### src/rtl/ws2812_stream_sender_if.sv
// Pixel stream handshake for ws2812_stream_sender: colour word plus valid/ready.
interface ws2812_stream_sender_if #(
  parameter int BITS_PER_LED = 24
) ();
  logic [BITS_PER_LED-1:0] pix_data;
  logic                    pix_valid;
  logic                    pix_ready;

  modport master (output pix_data, output pix_valid, input pix_ready);
  modport slave  (input pix_data, input pix_valid, output pix_ready);
endinterface

### src/rtl/ws2812_stream_sender.sv
// WS2812B/SK6812 frame sender: streams NUM_LEDS colour words MSB-first as NZR bits, then latch low time.
// Optional per-byte brightness scaling on pixel load when WS2812_BRIGHTNESS_EN is defined.
//
// state | meaning
// IDLE  | line low, Ready2Go high, waiting for Go
// FETCH | pix_ready high, waiting for next colour word (stall timeout after the first LED)
// BIT   | shifting one bit period out on dataOut
// LATCH | line low for RESET_CYC cycles, then done pulse
module ws2812_stream_sender #(
  parameter int NUM_LEDS     = 5,
  parameter int BITS_PER_LED = 24,
  parameter int T0H_CYC      = 20,
  parameter int T1H_CYC      = 40,
  parameter int BIT_CYC      = 62,
  parameter int RESET_CYC    = 15000,
  parameter int STALL_CYC    = 1000
) (
  input  logic clk,
  input  logic reset,
  input  logic Go,
`ifdef WS2812_BRIGHTNESS_EN
  input  logic [7:0] brightness,
`endif
  ws2812_stream_sender_if.slave pix,
  output logic dataOut,
  output logic Ready2Go,
  output logic done,
  output logic underrun
);

  localparam int CW = $clog2(BIT_CYC + 1);
  localparam int BW = $clog2(BITS_PER_LED);
  localparam int LW = $clog2(NUM_LEDS + 1);
  localparam int SW = $clog2(STALL_CYC + 1);
  localparam int RW = $clog2(RESET_CYC + 1);

  localparam logic [CW-1:0] CYC_LAST   = CW'(BIT_CYC - 1);
  localparam logic [CW-1:0] T0H_V      = CW'(T0H_CYC);
  localparam logic [CW-1:0] T1H_V      = CW'(T1H_CYC);
  localparam logic [BW-1:0] BIT_TOP    = BW'(BITS_PER_LED - 1);
  localparam logic [LW-1:0] LED_LAST   = LW'(NUM_LEDS - 1);
  localparam logic [SW-1:0] STALL_LAST = SW'(STALL_CYC - 1);
  localparam logic [RW-1:0] RST_LAST   = RW'(RESET_CYC - 1);

  typedef enum logic [1:0] {IDLE, FETCH, BIT, LATCH} state_t;

  state_t                  state;
  logic [BITS_PER_LED-1:0] shreg;
  logic [BITS_PER_LED-1:0] load_word;
  logic [BW-1:0]           bit_cnt;
  logic [CW-1:0]           cyc_cnt;
  logic [CW-1:0]           cyc_nxt;
  logic [CW-1:0]           thr;
  logic [LW-1:0]           led_cnt;
  logic [SW-1:0]           stall_cnt;
  logic [RW-1:0]           lat_cnt;

  assign pix.pix_ready = (state == FETCH);
  assign cyc_nxt       = cyc_cnt + CW'(1);
  assign thr           = shreg[BITS_PER_LED-1] ? T1H_V : T0H_V;

`ifdef WS2812_BRIGHTNESS_EN
  always_comb begin
    load_word = pix.pix_data;
    for (int i = 0; i < BITS_PER_LED / 8; i++) begin
      load_word[i*8 +: 8] = 8'(({8'd0, pix.pix_data[i*8 +: 8]} * ({8'd0, brightness} + 16'd1)) >> 8);
    end
  end
`else
  assign load_word = pix.pix_data;
`endif

  always_ff @(posedge clk or negedge reset) begin
    if (!reset) begin
      state     <= IDLE;
      shreg     <= '0;
      bit_cnt   <= '0;
      cyc_cnt   <= '0;
      led_cnt   <= '0;
      stall_cnt <= '0;
      lat_cnt   <= '0;
      dataOut   <= 1'b0;
      Ready2Go  <= 1'b0;
      done      <= 1'b0;
      underrun  <= 1'b0;
    end else begin
      done <= 1'b0;
      case (state)
        IDLE: begin
          dataOut  <= 1'b0;
          Ready2Go <= 1'b1;
          if (Go) begin
            state     <= FETCH;
            underrun  <= 1'b0;
            led_cnt   <= '0;
            stall_cnt <= '0;
            Ready2Go  <= 1'b0;
          end
        end
        FETCH: begin
          if (pix.pix_valid) begin
            shreg   <= load_word;
            bit_cnt <= BIT_TOP;
            cyc_cnt <= '0;
            dataOut <= 1'b1;  // every bit starts high since T0H_CYC > 0
            state   <= BIT;
          end else if (led_cnt != '0) begin
            if (stall_cnt == STALL_LAST) begin
              underrun <= 1'b1;
              lat_cnt  <= RST_LAST;
              state    <= LATCH;
            end else begin
              stall_cnt <= stall_cnt + SW'(1);
            end
          end
        end
        BIT: begin
          if (cyc_cnt == CYC_LAST) begin
            cyc_cnt <= '0;
            if (bit_cnt != '0) begin
              shreg   <= {shreg[BITS_PER_LED-2:0], 1'b0};
              bit_cnt <= bit_cnt - BW'(1);
              dataOut <= 1'b1;
            end else begin
              dataOut <= 1'b0;
              led_cnt <= led_cnt + LW'(1);
              if (led_cnt == LED_LAST) begin
                lat_cnt <= RST_LAST;
                state   <= LATCH;
              end else begin
                stall_cnt <= '0;
                state     <= FETCH;
              end
            end
          end else begin
            cyc_cnt <= cyc_nxt;
            dataOut <= (cyc_nxt < thr);
          end
        end
        LATCH: begin
          dataOut <= 1'b0;
          if (lat_cnt == '0) begin
            done     <= 1'b1;
            Ready2Go <= 1'b1;
            state    <= IDLE;
          end else begin
            lat_cnt <= lat_cnt - RW'(1);
          end
        end
        default: state <= IDLE;
      endcase
    end
  end

endmodule

### src/flat_wrapper.sv
// flat-port wrapper written by rule: the top's interface ports become plain ports
module ws2812_stream_sender_flat 
#(
  parameter int NUM_LEDS     = 5,
  parameter int BITS_PER_LED = 24,
  parameter int T0H_CYC      = 20,
  parameter int T1H_CYC      = 40,
  parameter int BIT_CYC      = 62,
  parameter int RESET_CYC    = 15000,
  parameter int STALL_CYC    = 1000
)
  (clk, reset, Go, dataOut, Ready2Go, done, underrun, pix_pix_data, pix_pix_valid, pix_pix_ready);
  ws2812_stream_sender_if #(.BITS_PER_LED(BITS_PER_LED)) pix_i ();
  input  logic clk;
  input  logic reset;
  input  logic Go;
  output logic dataOut;
  output logic Ready2Go;
  output logic done;
  output logic underrun;
  input wire logic [$bits(pix_i.pix_data)-1:0] pix_pix_data;
  input wire logic [$bits(pix_i.pix_valid)-1:0] pix_pix_valid;
  output wire logic [$bits(pix_i.pix_ready)-1:0] pix_pix_ready;
  assign pix_i.pix_data = pix_pix_data;
  assign pix_i.pix_valid = pix_pix_valid;
  assign pix_pix_ready = pix_i.pix_ready;
  ws2812_stream_sender #(.NUM_LEDS(NUM_LEDS), .BITS_PER_LED(BITS_PER_LED), .T0H_CYC(T0H_CYC), .T1H_CYC(T1H_CYC), .BIT_CYC(BIT_CYC), .RESET_CYC(RESET_CYC), .STALL_CYC(STALL_CYC)) u_core (.clk(clk), .reset(reset), .Go(Go), .pix(pix_i), .dataOut(dataOut), .Ready2Go(Ready2Go), .done(done), .underrun(underrun));
endmodule
### config.mk
export PLATFORM = ihp-sg13g2
export DESIGN_NAME = ws2812_stream_sender_flat
export DESIGN_NICKNAME = d
export VERILOG_FILES = /design/src/rtl/ws2812_stream_sender_if.sv /design/src/rtl/ws2812_stream_sender.sv /design/src/flat_wrapper.sv
export SDC_FILE = /design/constraint.sdc
export NUM_CORES = 1
export LEC_CHECK = 0
export BUFFER_PORTS_ARGS = -buffer_cell sg13g2_buf_4
export CORE_MARGIN = 20
export CORE_UTILIZATION = 25
export DETAILED_ROUTE_END_ITERATION = 10
export GPL_TIMING_DRIVEN = 0
export SETUP_SLACK_MARGIN = 0.02
export SYNTH_ARGS = -nofsm -noshare
export SYNTH_HDL_FRONTEND = slang
export SYNTH_SLANG_ARGS = --single-unit
### constraint.sdc
create_clock -name clk -period 2.05 [get_ports clk]
set_input_delay 0.1025 -clock clk [delete_from_list [all_inputs] [get_ports clk]]
set_output_delay 0.1025 -clock clk [all_outputs]
set_load 0.01 [all_outputs]
==> results of run 1 <==
==> area by class of cell <==
| cell class | count | area, um2 |
|---|---|---|
| inverters | 23 | 125 |
| clock inverters | 12 | 65.3 |
| flip-flops and latches | 68 | 3330 |
| plain buffers | 25 | 203 |
| clock buffers | 17 | 749 |
| fillers | 1694 | 17800 |
| multi-input cells | 286 | 3110 |
| repair buffers | 58 | 655 |
==> registers in the layout (all words and copies together), names as in the netlist <==
| register | count |
|---|---|
| u_core.Ready2Go | 1 |
| u_core.underrun | 1 |
| u_core.lat_cnt | 14 |
| u_core.done | 1 |
| u_core.stall_cnt | 10 |
| u_core.dataOut | 1 |
| u_core.cyc_cnt | 6 |
| u_core.bit_cnt | 5 |
| u_core.shreg | 24 |
| u_core.led_cnt | 3 |
| u_core.state | 2 |
==> synth_stat cells (2+ instances only) <==
| master | n |
|---|---|
| buf_1 | 19 |
| nand2_1 | 29 |
| dfrbpq_1 | 68 |
| inv_1 | 23 |
| mux2_1 | 46 |
| or4_1 | 3 |
| nand2b_1 | 10 |
| a22oi_1 | 15 |
| nor2_1 | 22 |
| o21ai_1 | 47 |
| nand4_1 | 16 |
| nor3_1 | 18 |
| nor2b_1 | 6 |
| nor4_1 | 5 |
| and2_1 | 12 |
| and3_1 | 3 |
| or2_1 | 6 |
| a21oi_1 | 14 |
| nand3_1 | 13 |
| nand3b_1 | 3 |
| buf_4 | 2 |
| a21o_1 | 8 |
| a221oi_1 | 4 |
| buf_2 | 4 |
==> power by group through the flow <==
stage	Combinational [mW]	Clock, mW	Sequential, mW
floorplan	0.956	0	2.46
global placement	1.22	0	2.49
detailed placement	1.32	0	2.50
CTS	1.33	1.70	2.50
global route	1.46	1.76	2.53
finish	1.33	1.67	2.49
==> worst max path at each step <==
stage | startpoint | to | cells after the start
6_report | u_core.cyc_cnt[4] | u_core.shreg[1] | 8
5_1_grt | u_core.state[1] | u_core.shreg[1] | 9
4_1_cts | u_core.bit_cnt[0] | u_core.shreg[1] | 8
3_5_place_dp | u_core.bit_cnt[0] | u_core.shreg[1] | 8
3_3_place_gp | u_core.lat_cnt[0] | u_core.lat_cnt[8] | 6
2_1_floorplan | u_core.bit_cnt[0] | u_core.shreg[1] | 6
==> worst min-delay path, stage by stage <==
cell	delay, ns
buf_4	0.07
nor3_1	0.04
a21oi_1	0.04
nand2_1	0.04
==> through the flow <==
stage	power (mW)	area (um2)	utilization (%)	worst slack [ns]	instances
floorplan	3.42	6770	-	0.803	402
global placement	3.71	7220	27.7	0.514	433
detailed placement	3.82	7410	28.4	0.271	459
CTS	5.53	8240	31.6	0.249	489
global route	5.74	8240	31.6	0.119	489
finish	5.49	8240	31.6	0.238	489
==> cell families after synthesis <==
group	count (synthesis)	share of synthesized area, %
compound gates	89	13.1
xor+xnor	1	0.214
buf+inv	48	4.85
flops	68	49.2
mux	46	12.3
simple gates	150	20.3
==> routing by layer <==
metal / wire length, um / vias to the layer above / GRT usage, %
Metal5: 5 / - / 0
Metal4: 383 / 4 / 0
Metal2: 6760 / 1472 / 10.6
Metal1: - / 1653 / -
Metal3: 6030 / 64 / 7.22
==> metrics, run 1 <==
status complete, but fails checks; failing checks fanout limit; Hold Path End u_core.Ready2Go; synth unique cells 30; Pre-antenna DRT Iters 4; Post-Synthesis Net Count 430; largest stage delay on the critical path 0.25 ns; antenna cells 0; Post-DP HPWL 9840 um; Cell Pwr Density 667 nW/um2; slowest CP cell nand4_1; TritonCTS Buffers 17; cells after synthesis 402; most area-hungry cell type in the Yosys netlist dfrbpq_1; clk sinks 68; grt total ovfl 0; Worst-Skew Late Latency 0.29 ns; max-slew violation count 0; detailed-route wire length per cell 27.0 um; CORE AREA 26100 um2; Cell Chain, Critical Path nand4_1 -> nor4_1 -> a22oi_1 -> buf_2 -> buf_1 -> buf_2 -> buf_1 -> mux2_1; initial antenna violation count 0; CP required 2.22 ns; I/O Buffers 31; Tightest Pin Transition 0.434 ns; sequential-to-total area share from yosys stat 49.2%; NetSw 1.33 mW; Tap Cells 0; Primary FF master, synth dfrbpq_1; clock share of power 30.5%; CTS tree done; hold_ws 0.0485 ns; top cells by area, synth dfrbpq_1 49%, mux2_1 12%, o21ai_1 6.3%, nand2_1 3.1%, nand4_1 2.6%; crit end category flop; worst setup path class reg2reg; CTS max path bufs 2; clk root buf buf_8; setup TNS 0 ns; Via density 6.53; Post-CTS Setup Repair Bufs 0; pins over their fanout limit 1; Vias 3193; Yosys reg bits 68; Std-Cell Rows 42; Bufs and invs on worst path 4; CP Max Fanout 8; most frequent cells in the layout 68 x dfrbpq_1, 47 x o21ai_1, 46 x mux2_1; synthesized area per cell 16.8 um2; minimum clock period 1.81 ns; Die Ht 205 um; RSZ-0062 raised after global routing false; delay-heaviest family, CP buffers and inverters; Layout area overhead 21.7%; Worst VDD drop 9.57 mV; H-Tree Depth 4; Die X-Extent 205 um; gr usage total 4.36%; Reg2Reg Capture Point u_core.shreg[1]; Final Hold Vio Count 0; Ports 33; R2R setup slack 0.24 ns; Seq pwr share 45.4%; post-synth top area share 49.2%; Antenna Nets Post-Route 0; Mapped Area 6770 um2; Synth warnings 1; # DRC 0; post-route clock period utilization 88.4%; Combinational Power Share 24.1%; Int Pwr 4.16 mW; most common cell after layout, fill and taps aside dfrbpq_1; Slew HR 82.7%; vias in the first global route 3335; hold_sp Go; gp weighted congestion 0.506; final setup fails 0; WHS Path Cells 4; first-pass GRT wire length 21200 um; die area 41900 um2; fmax 0.552 GHz; 1st-iter DRT viols 139; worst reg2reg path depth 8; Pleak 1170 nW; critical path startpoint category flop; worst hold path class in2reg; maxcap violations 0; fraction of layout instances using a drive strength above 1 11.9%; Initial Utilization 26.0%; critical path arrival 1.99 ns; largest net degree at the start of global routing 17; Clock Skew 0.00792 ns; Total Routed Length 13200 um; Sw Ratio 24.2%; Final #Nets 507; worst r2r src u_core.cyc_cnt[4]; post-CTS resize count 0; Hold Buf Count CTS 1; CTS clk-pin slew, worst paths 0.03 ns
Note: power is estimated with default switching activity, not from simulation.
==> inputs of run 2 (changes only) <==
--- a/config.mk
+++ b/config.mk
@@ -6,11 +6,11 @@
 export NUM_CORES = 1
 export LEC_CHECK = 0
 export BUFFER_PORTS_ARGS = -buffer_cell sg13g2_buf_4
-export CORE_MARGIN = 20
 export CORE_UTILIZATION = 25
 export DETAILED_ROUTE_END_ITERATION = 10
 export GPL_TIMING_DRIVEN = 0
-export SETUP_SLACK_MARGIN = 0.02
+export PLACE_DENSITY = 0.42
+export SETUP_SLACK_MARGIN = 0.2
 export SYNTH_ARGS = -nofsm -noshare
 export SYNTH_HDL_FRONTEND = slang
 export SYNTH_SLANG_ARGS = --single-unit
==> run 2 against run 1 <==
  * The run still ends with fanout limit unresolved
  * Combinational power about the same
  * Core utilization down 0.70 points
  * Sequential share of layout area about the same
  * Fmax up 5.7%
  * Via count down 3.2%
  * Global-route usage up 0.27 points
  * Total power down 0.11%
  * Final cell count unchanged
  * Register-to-register slack better by 0.097 ns
  * Hold slack worse by 0.0053 ns
==> metrics, run 2 (synthesized netlist as in run 1, its figures left out) <==
critical path arrival 1.90 ns (-0.09 ns); worst setup path class reg2reg; Hold Path End u_core.Ready2Go; Worst-Skew Late Latency 0.30 ns (about the same); Antenna Nets Post-Route 0 (unchanged); hold_sp Go; fraction of layout instances using a drive strength above 1 12.5% (+0.61 points); failing checks fanout limit; detailed-route wire length per cell 26.7 um (-1.0%); Pleak 1200 nW (+2.4%); CTS max path bufs 2 (unchanged); Final #Nets 507 (unchanged); # DRC 0 (unchanged); Post-DP HPWL 9670 um (-1.8%); status complete, but fails checks; Post-CTS Setup Repair Bufs 0 (unchanged); crit end category flop; RSZ-0062 raised after global routing false; critical path startpoint category flop; Clock Skew 0.0127 ns (+0.00480 ns); Via density 6.32 (-3.2%); Final Hold Vio Count 0 (unchanged); Die X-Extent 200 um (-2.4%); Worst VDD drop 7.85 mV (-18%); Std-Cell Rows 43 (+2.4%); I/O Buffers 31 (unchanged); fmax 0.583 GHz (+5.7%); 1st-iter DRT viols 138 (-0.72%); first-pass GRT wire length 21200 um (about the same); TritonCTS Buffers 17 (unchanged); worst r2r src u_core.cyc_cnt[3]; Initial Utilization 25.4% (-0.60 points); die area 39800 um2 (-4.8%); CTS tree done; CTS clk-pin slew, worst paths 0.03 ns (about the same); Vias 3090 (-3.2%); antenna cells 0 (unchanged); fill cell count 1775 (+4.8%); most frequent cells in the layout 68 x dfrbpq_1, 47 x o21ai_1, 46 x mux2_1; vias in the first global route 3358 (+0.69%); dpl cells 459 (unchanged); Slew HR 83.1% (+0.37 points); R2R setup slack 0.34 ns (+0.10 ns); setup TNS 0 ns (unchanged); Tightest Pin Transition 0.425 ns (-0.00933 ns); grt total ovfl 0 (unchanged); worst hold path class in2reg; CORE AREA 26700 um2 (+2.4%); Reg2Reg Capture Point u_core.shreg[2]; Die Ht 200 um (-2.4%); Tap Cells 0 (unchanged); initial antenna violation count 0 (unchanged); final setup fails 0 (unchanged); H-Tree Depth 4 (unchanged); max-slew violation count 0 (unchanged); most common cell after layout, fill and taps aside dfrbpq_1; CP required 2.23 ns (about the same); Cell Pwr Density 665 nW/um2 (-0.22%); Layout Cells excl Fill 489 (unchanged); gp weighted congestion 0.454 (-10%); worst reg2reg path depth 8 (unchanged); biggest regs u_core.shreg (24), u_core.lat_cnt (14), u_core.stall_cnt (10); clk sinks 68 (unchanged); Largest register FFs 24 (unchanged); maxcap violations 0 (unchanged); Pre-antenna DRT Iters 4 (unchanged); CP Max Fanout 8 (unchanged); Largest Register u_core.shreg; minimum clock period 1.71 ns (-0.0971 ns); clk root buf buf_8; Layout area overhead 21.8%; gr usage total 4.63% (+0.27 points); Ports 33 (unchanged); largest net degree at the start of global routing 17 (unchanged); pins over their fanout limit 1 (unchanged); Total Routed Length 13100 um (-1.0%); WHS Path Cells 4 (unchanged); post-route clock period utilization 83.6% (-4.7 points)
-- run 2: cell count changes in the layout (fill, tap and decap cells not counted) --
| cell | change |
|---|---|
| buf_1 | -2 |
| nand2b_1 | -1 |
| nand2b_2 | +1 |
| buf_2 | +2 |
-- run 2: metrics by stage --
step	utilization [%]	hold WS [ns]	total power, mW	setup slack, ns	area, um2
after floorplan	-	0.200	3.42	0.803	6770
after global placement	27.1	0.274	3.77	0.363	7220
after detailed placement	27.8	0.278	3.83	0.149	7410
after CTS	30.9	0.0343	5.54	0.216	8240
after global routing	30.9	0.0221	5.76	0.212	8250
final	30.9	0.0432	5.49	0.336	8250
-- run 2: worst max-delay path by stage --
stage / start / to / slack, ns
floorplan: u_core.bit_cnt[0] / u_core.shreg[1] / 0.80
global placement: u_core.lat_cnt[0] / u_core.lat_cnt[8] / 0.36
detailed placement: u_core.state[1] / u_core.shreg[4] / 0.15
CTS: u_core.state[1] / u_core.shreg[4] / 0.22
global route: u_core.state[1] / u_core.shreg[2] / 0.21
finish: u_core.cyc_cnt[3] / u_core.shreg[2] / 0.34
-- run 2: report_power, final --
part           switching (mW)  internal [mW]  total [mW]
logic                   0.660          0.656        1.32
registers               0.163           2.33        2.49
clock network           0.495           1.18        1.68
total                    1.32           4.17        5.49
-- run 2: layout make-up --
class                   instances  area [um2]  area share [%]
plain buffers                  25         203            2.46
clock buffers                  17         749            9.08
multi-input cells             286        3120            37.8
repair buffers                 58         659            7.98
clock inverters                12        65.3           0.792
inverters                      23         125            1.52
flip-flops and latches         68        3330            40.4
-- run 2: per-layer routing --
| metal | vias up | track usage (%) | wire length, um |
|---|---|---|---|
| Metal1 | 1659 | - | - |
| Metal2 | 1408 | 10.9 | 6710 |
| Metal3 | 23 | 7.86 | 6220 |
| Metal4 | 0 | 0 | 128 |
| Metal5 | - | 0 | 0 |
-- run 2: what timing repair did --
item	in CTS	in global routing
cloned	0	0
endpoints found under the setup margin	8	8
endpoints found under the hold margin	1	0
gates resized for setup	1	2
hold buffers	1	0
pin swaps	0	0
-- run 2: critical path, cell delays in order (launching register included) --
cell	delay (ns)
dfrbpq_1	0.23
nand4_1	0.26
nor4_1	0.24
a22oi_1	0.19
buf_2	0.14
buf_2	0.13
buf_2	0.11
buf_2	0.13
mux2_1	0.16
==> inputs of run 3 (changes only) <==
==> constraint.sdc (replaced) <==
create_clock -name clk -period 1.8 [get_ports clk]
set_input_delay 0.09 -clock clk [delete_from_list [all_inputs] [get_ports clk]]
set_output_delay 0.09 -clock clk [all_outputs]
set_load 0.01 [all_outputs]
==> run 3 against run 2 <==
  * The flow still finishes with violations (fanout limit)
  * Global-route usage about the same
  * Routed wire length rose by 1.7%
  * Critical path type unchanged
  * Critical endpoint is now u_core.lat_cnt[8]
  * Clock-buffer cell count did not move
==> metrics, run 3 (synthesized netlist as in run 1, its figures left out) <==
status complete, but fails checks; failing checks fanout limit; critical path startpoint category flop; clk root buf buf_8; wl on Metal2 6880 um (+2.6%); gr usage total 4.64% (+0.020 points); Clock Skew 0.0121 ns (-0.000628 ns); largest net degree at the start of global routing 17 (unchanged); Slew HR 88.8% (+5.8 points); CORE AREA 26700 um2 (unchanged); Antenna Nets Post-Route 0 (unchanged); hold_ws 0.0291 ns (-0.0142 ns); worst setup path class reg2reg; Tot Pwr 6.31 mW (+15%); RSZ-0062 raised after global routing false; fmax 0.668 GHz (+14%); Post-DP HPWL 9670 um (unchanged); minimum clock period 1.50 ns (-0.217 ns); delay-heaviest family, CP buffers and inverters; CTS clk-pin slew, worst paths 0.03 ns (about the same); gp weighted congestion 0.454 (unchanged); Die Ht 200 um (unchanged); 1st-iter DRT viols 126 (-8.7%); routed wl Metal3 6280 um (+0.97%); clk sinks 68 (unchanged); antenna cells 0 (unchanged); CP required 1.98 ns (-0.25 ns); Core Util, Final 31.6% (+0.66 points); TritonCTS Buffers 17 (unchanged); fraction of layout instances using a drive strength above 1 14.0% (+1.5 points); Tap Cells 0 (unchanged); worst hold path class in2reg; grt total ovfl 0 (unchanged); most common cell after layout, fill and taps aside dfrbpq_1; CP Max Fanout 8 (unchanged); Total Routed Length 13300 um (+1.7%); Cell Chain, Critical Path buf_1 -> buf_1 -> buf_1 -> nand2_1 -> a21oi_2 -> a221oi_1 -> buf_2 -> a21o_1; fin worst setup slack 0.302 ns (-0.0335 ns); pins over their fanout limit 1 (unchanged); dpl cells 459 (unchanged); Pleak 1190 nW (-0.73%); max-slew violation count 0 (unchanged); Initial Utilization 25.4% (unchanged); Die X-Extent 200 um (unchanged); final setup fails 0 (unchanged); Bufs and invs on worst path 4 (unchanged); Post-Place Worst Slack -0.101 ns (-0.250 ns); Worst-Skew Late Latency 0.30 ns (about the same); CTS tree done; I/O Buffers 31 (unchanged); Via density 6.22 (-1.6%); Layout area overhead 24.4%; Std-Cell Rows 43 (unchanged); H-Tree Depth 4 (unchanged); Layout Cells excl Fill 507 (+3.7%); largest stage delay on the critical path 0.26 ns (about the same); post-route clock period utilization 83.2% (-0.41 points); Tightest Pin Transition 0.281 ns (-0.144 ns); CP dominant cell by count buf_1; Final #Nets 525 (+3.6%); Vias 3154 (+2.1%); Worst VDD drop 8.43 mV (+7.3%); detailed-route wire length per cell 26.2 um (-2.0%); die area 39800 um2 (unchanged); critical path arrival 1.68 ns (-0.22 ns); Pre-antenna DRT Iters 4 (unchanged); Final Hold Vio Count 0 (unchanged); slowest CP cell a21oi_2; crit end category flop; maxcap violations 0 (unchanged); Metal4 wire length 108 um (-16%); Ports 33 (unchanged); vias in the first global route 3377 (+0.57%); most frequent cells in the layout 68 x dfrbpq_1, 52 x buf_1, 47 x o21ai_1; # DRC 0 (unchanged); first-pass GRT wire length 21300 um (+0.44%); initial antenna violation count 0 (unchanged); CTS max path bufs 2 (unchanged); Largest register FFs 24 (unchanged); Cell Pwr Density 748 nW/um2 (+13%); Largest Register u_core.shreg; biggest regs u_core.shreg (24), u_core.lat_cnt (14), u_core.stall_cnt (10)
[run 3: cell types whose count changed in the layout (fill, tap and decap cells not counted), sizes merged]
cell  delta
buf     +18
[run 3: report_power, final]
part           total, mW  switching (mW)  internal (mW)
registers           2.84           0.186           2.65
clock network       1.92           0.568           1.35
logic               1.55           0.769          0.783
[run 3: per-layer routing]
metal / part of all wire, % / vias to the layer above / track usage, %
Metal5: 0 / - / 0
Metal4: 0.81 / 0 / 0
Metal3: 47 / 28 / 7.89
Metal2: 52 / 1431 / 11.0
Metal1: - / 1695 / -
[run 3: area by class of cell]
type / count / area, um2
Fill cell: 1770 / 18300
Sequential cell: 68 / 3330
Multi-Input combinational cell: 286 / 3130
Timing Repair Buffer: 76 / 820
Clock buffer: 17 / 749
Buffer: 25 / 205
Inverter: 23 / 125
Clock inverter: 12 / 65.3
[run 3: path summary, 6_finish.rpt]
| path | from | depth (start not counted) | endpoint | slack, ns |
|---|---|---|---|---|
| min reg2reg | u_core.shreg[0] | 2 | u_core.shreg[0] | 0.29 |
| max in group asynchronous | reset | 4 | u_core.lat_cnt[13] | 1.08 |
| min | Go | 4 | u_core.Ready2Go | 0.03 |
| min in group asynchronous | reset | 2 | u_core.state[0] | 0.13 |
| max | u_core.state[0] | 8 | u_core.lat_cnt[8] | 0.30 |
| max reg2reg | u_core.state[0] | 8 | u_core.lat_cnt[8] | 0.30 |
[run 3: worst register-to-register path: cells and delay by family, from the launching register on]
kind | cells | stage delay (ns)
flops | 1 | 0.17
compound gates | 3 | 0.48
simple gates | 1 | 0.19
buf+inv | 4 | 0.55
[run 3: repair_timing]
action	in CTS	in global routing
gates resized for setup	5	8
setup endpoints to repair	21	35
setup buffers	6	12
hold buffers	1	0
endpoints found under the hold margin	1	0
pin swaps	3	5
cloned	0	0
[run 3: through the flow]
stage | setup TNS, ns | cell area (um2)
after detailed placement | -0.688 | 7410
after floorplan | 0 | 6770
after global placement | 0 | 7220
after CTS | 0 | 8300
final | 0 | 8430
after global routing | 0 | 8430
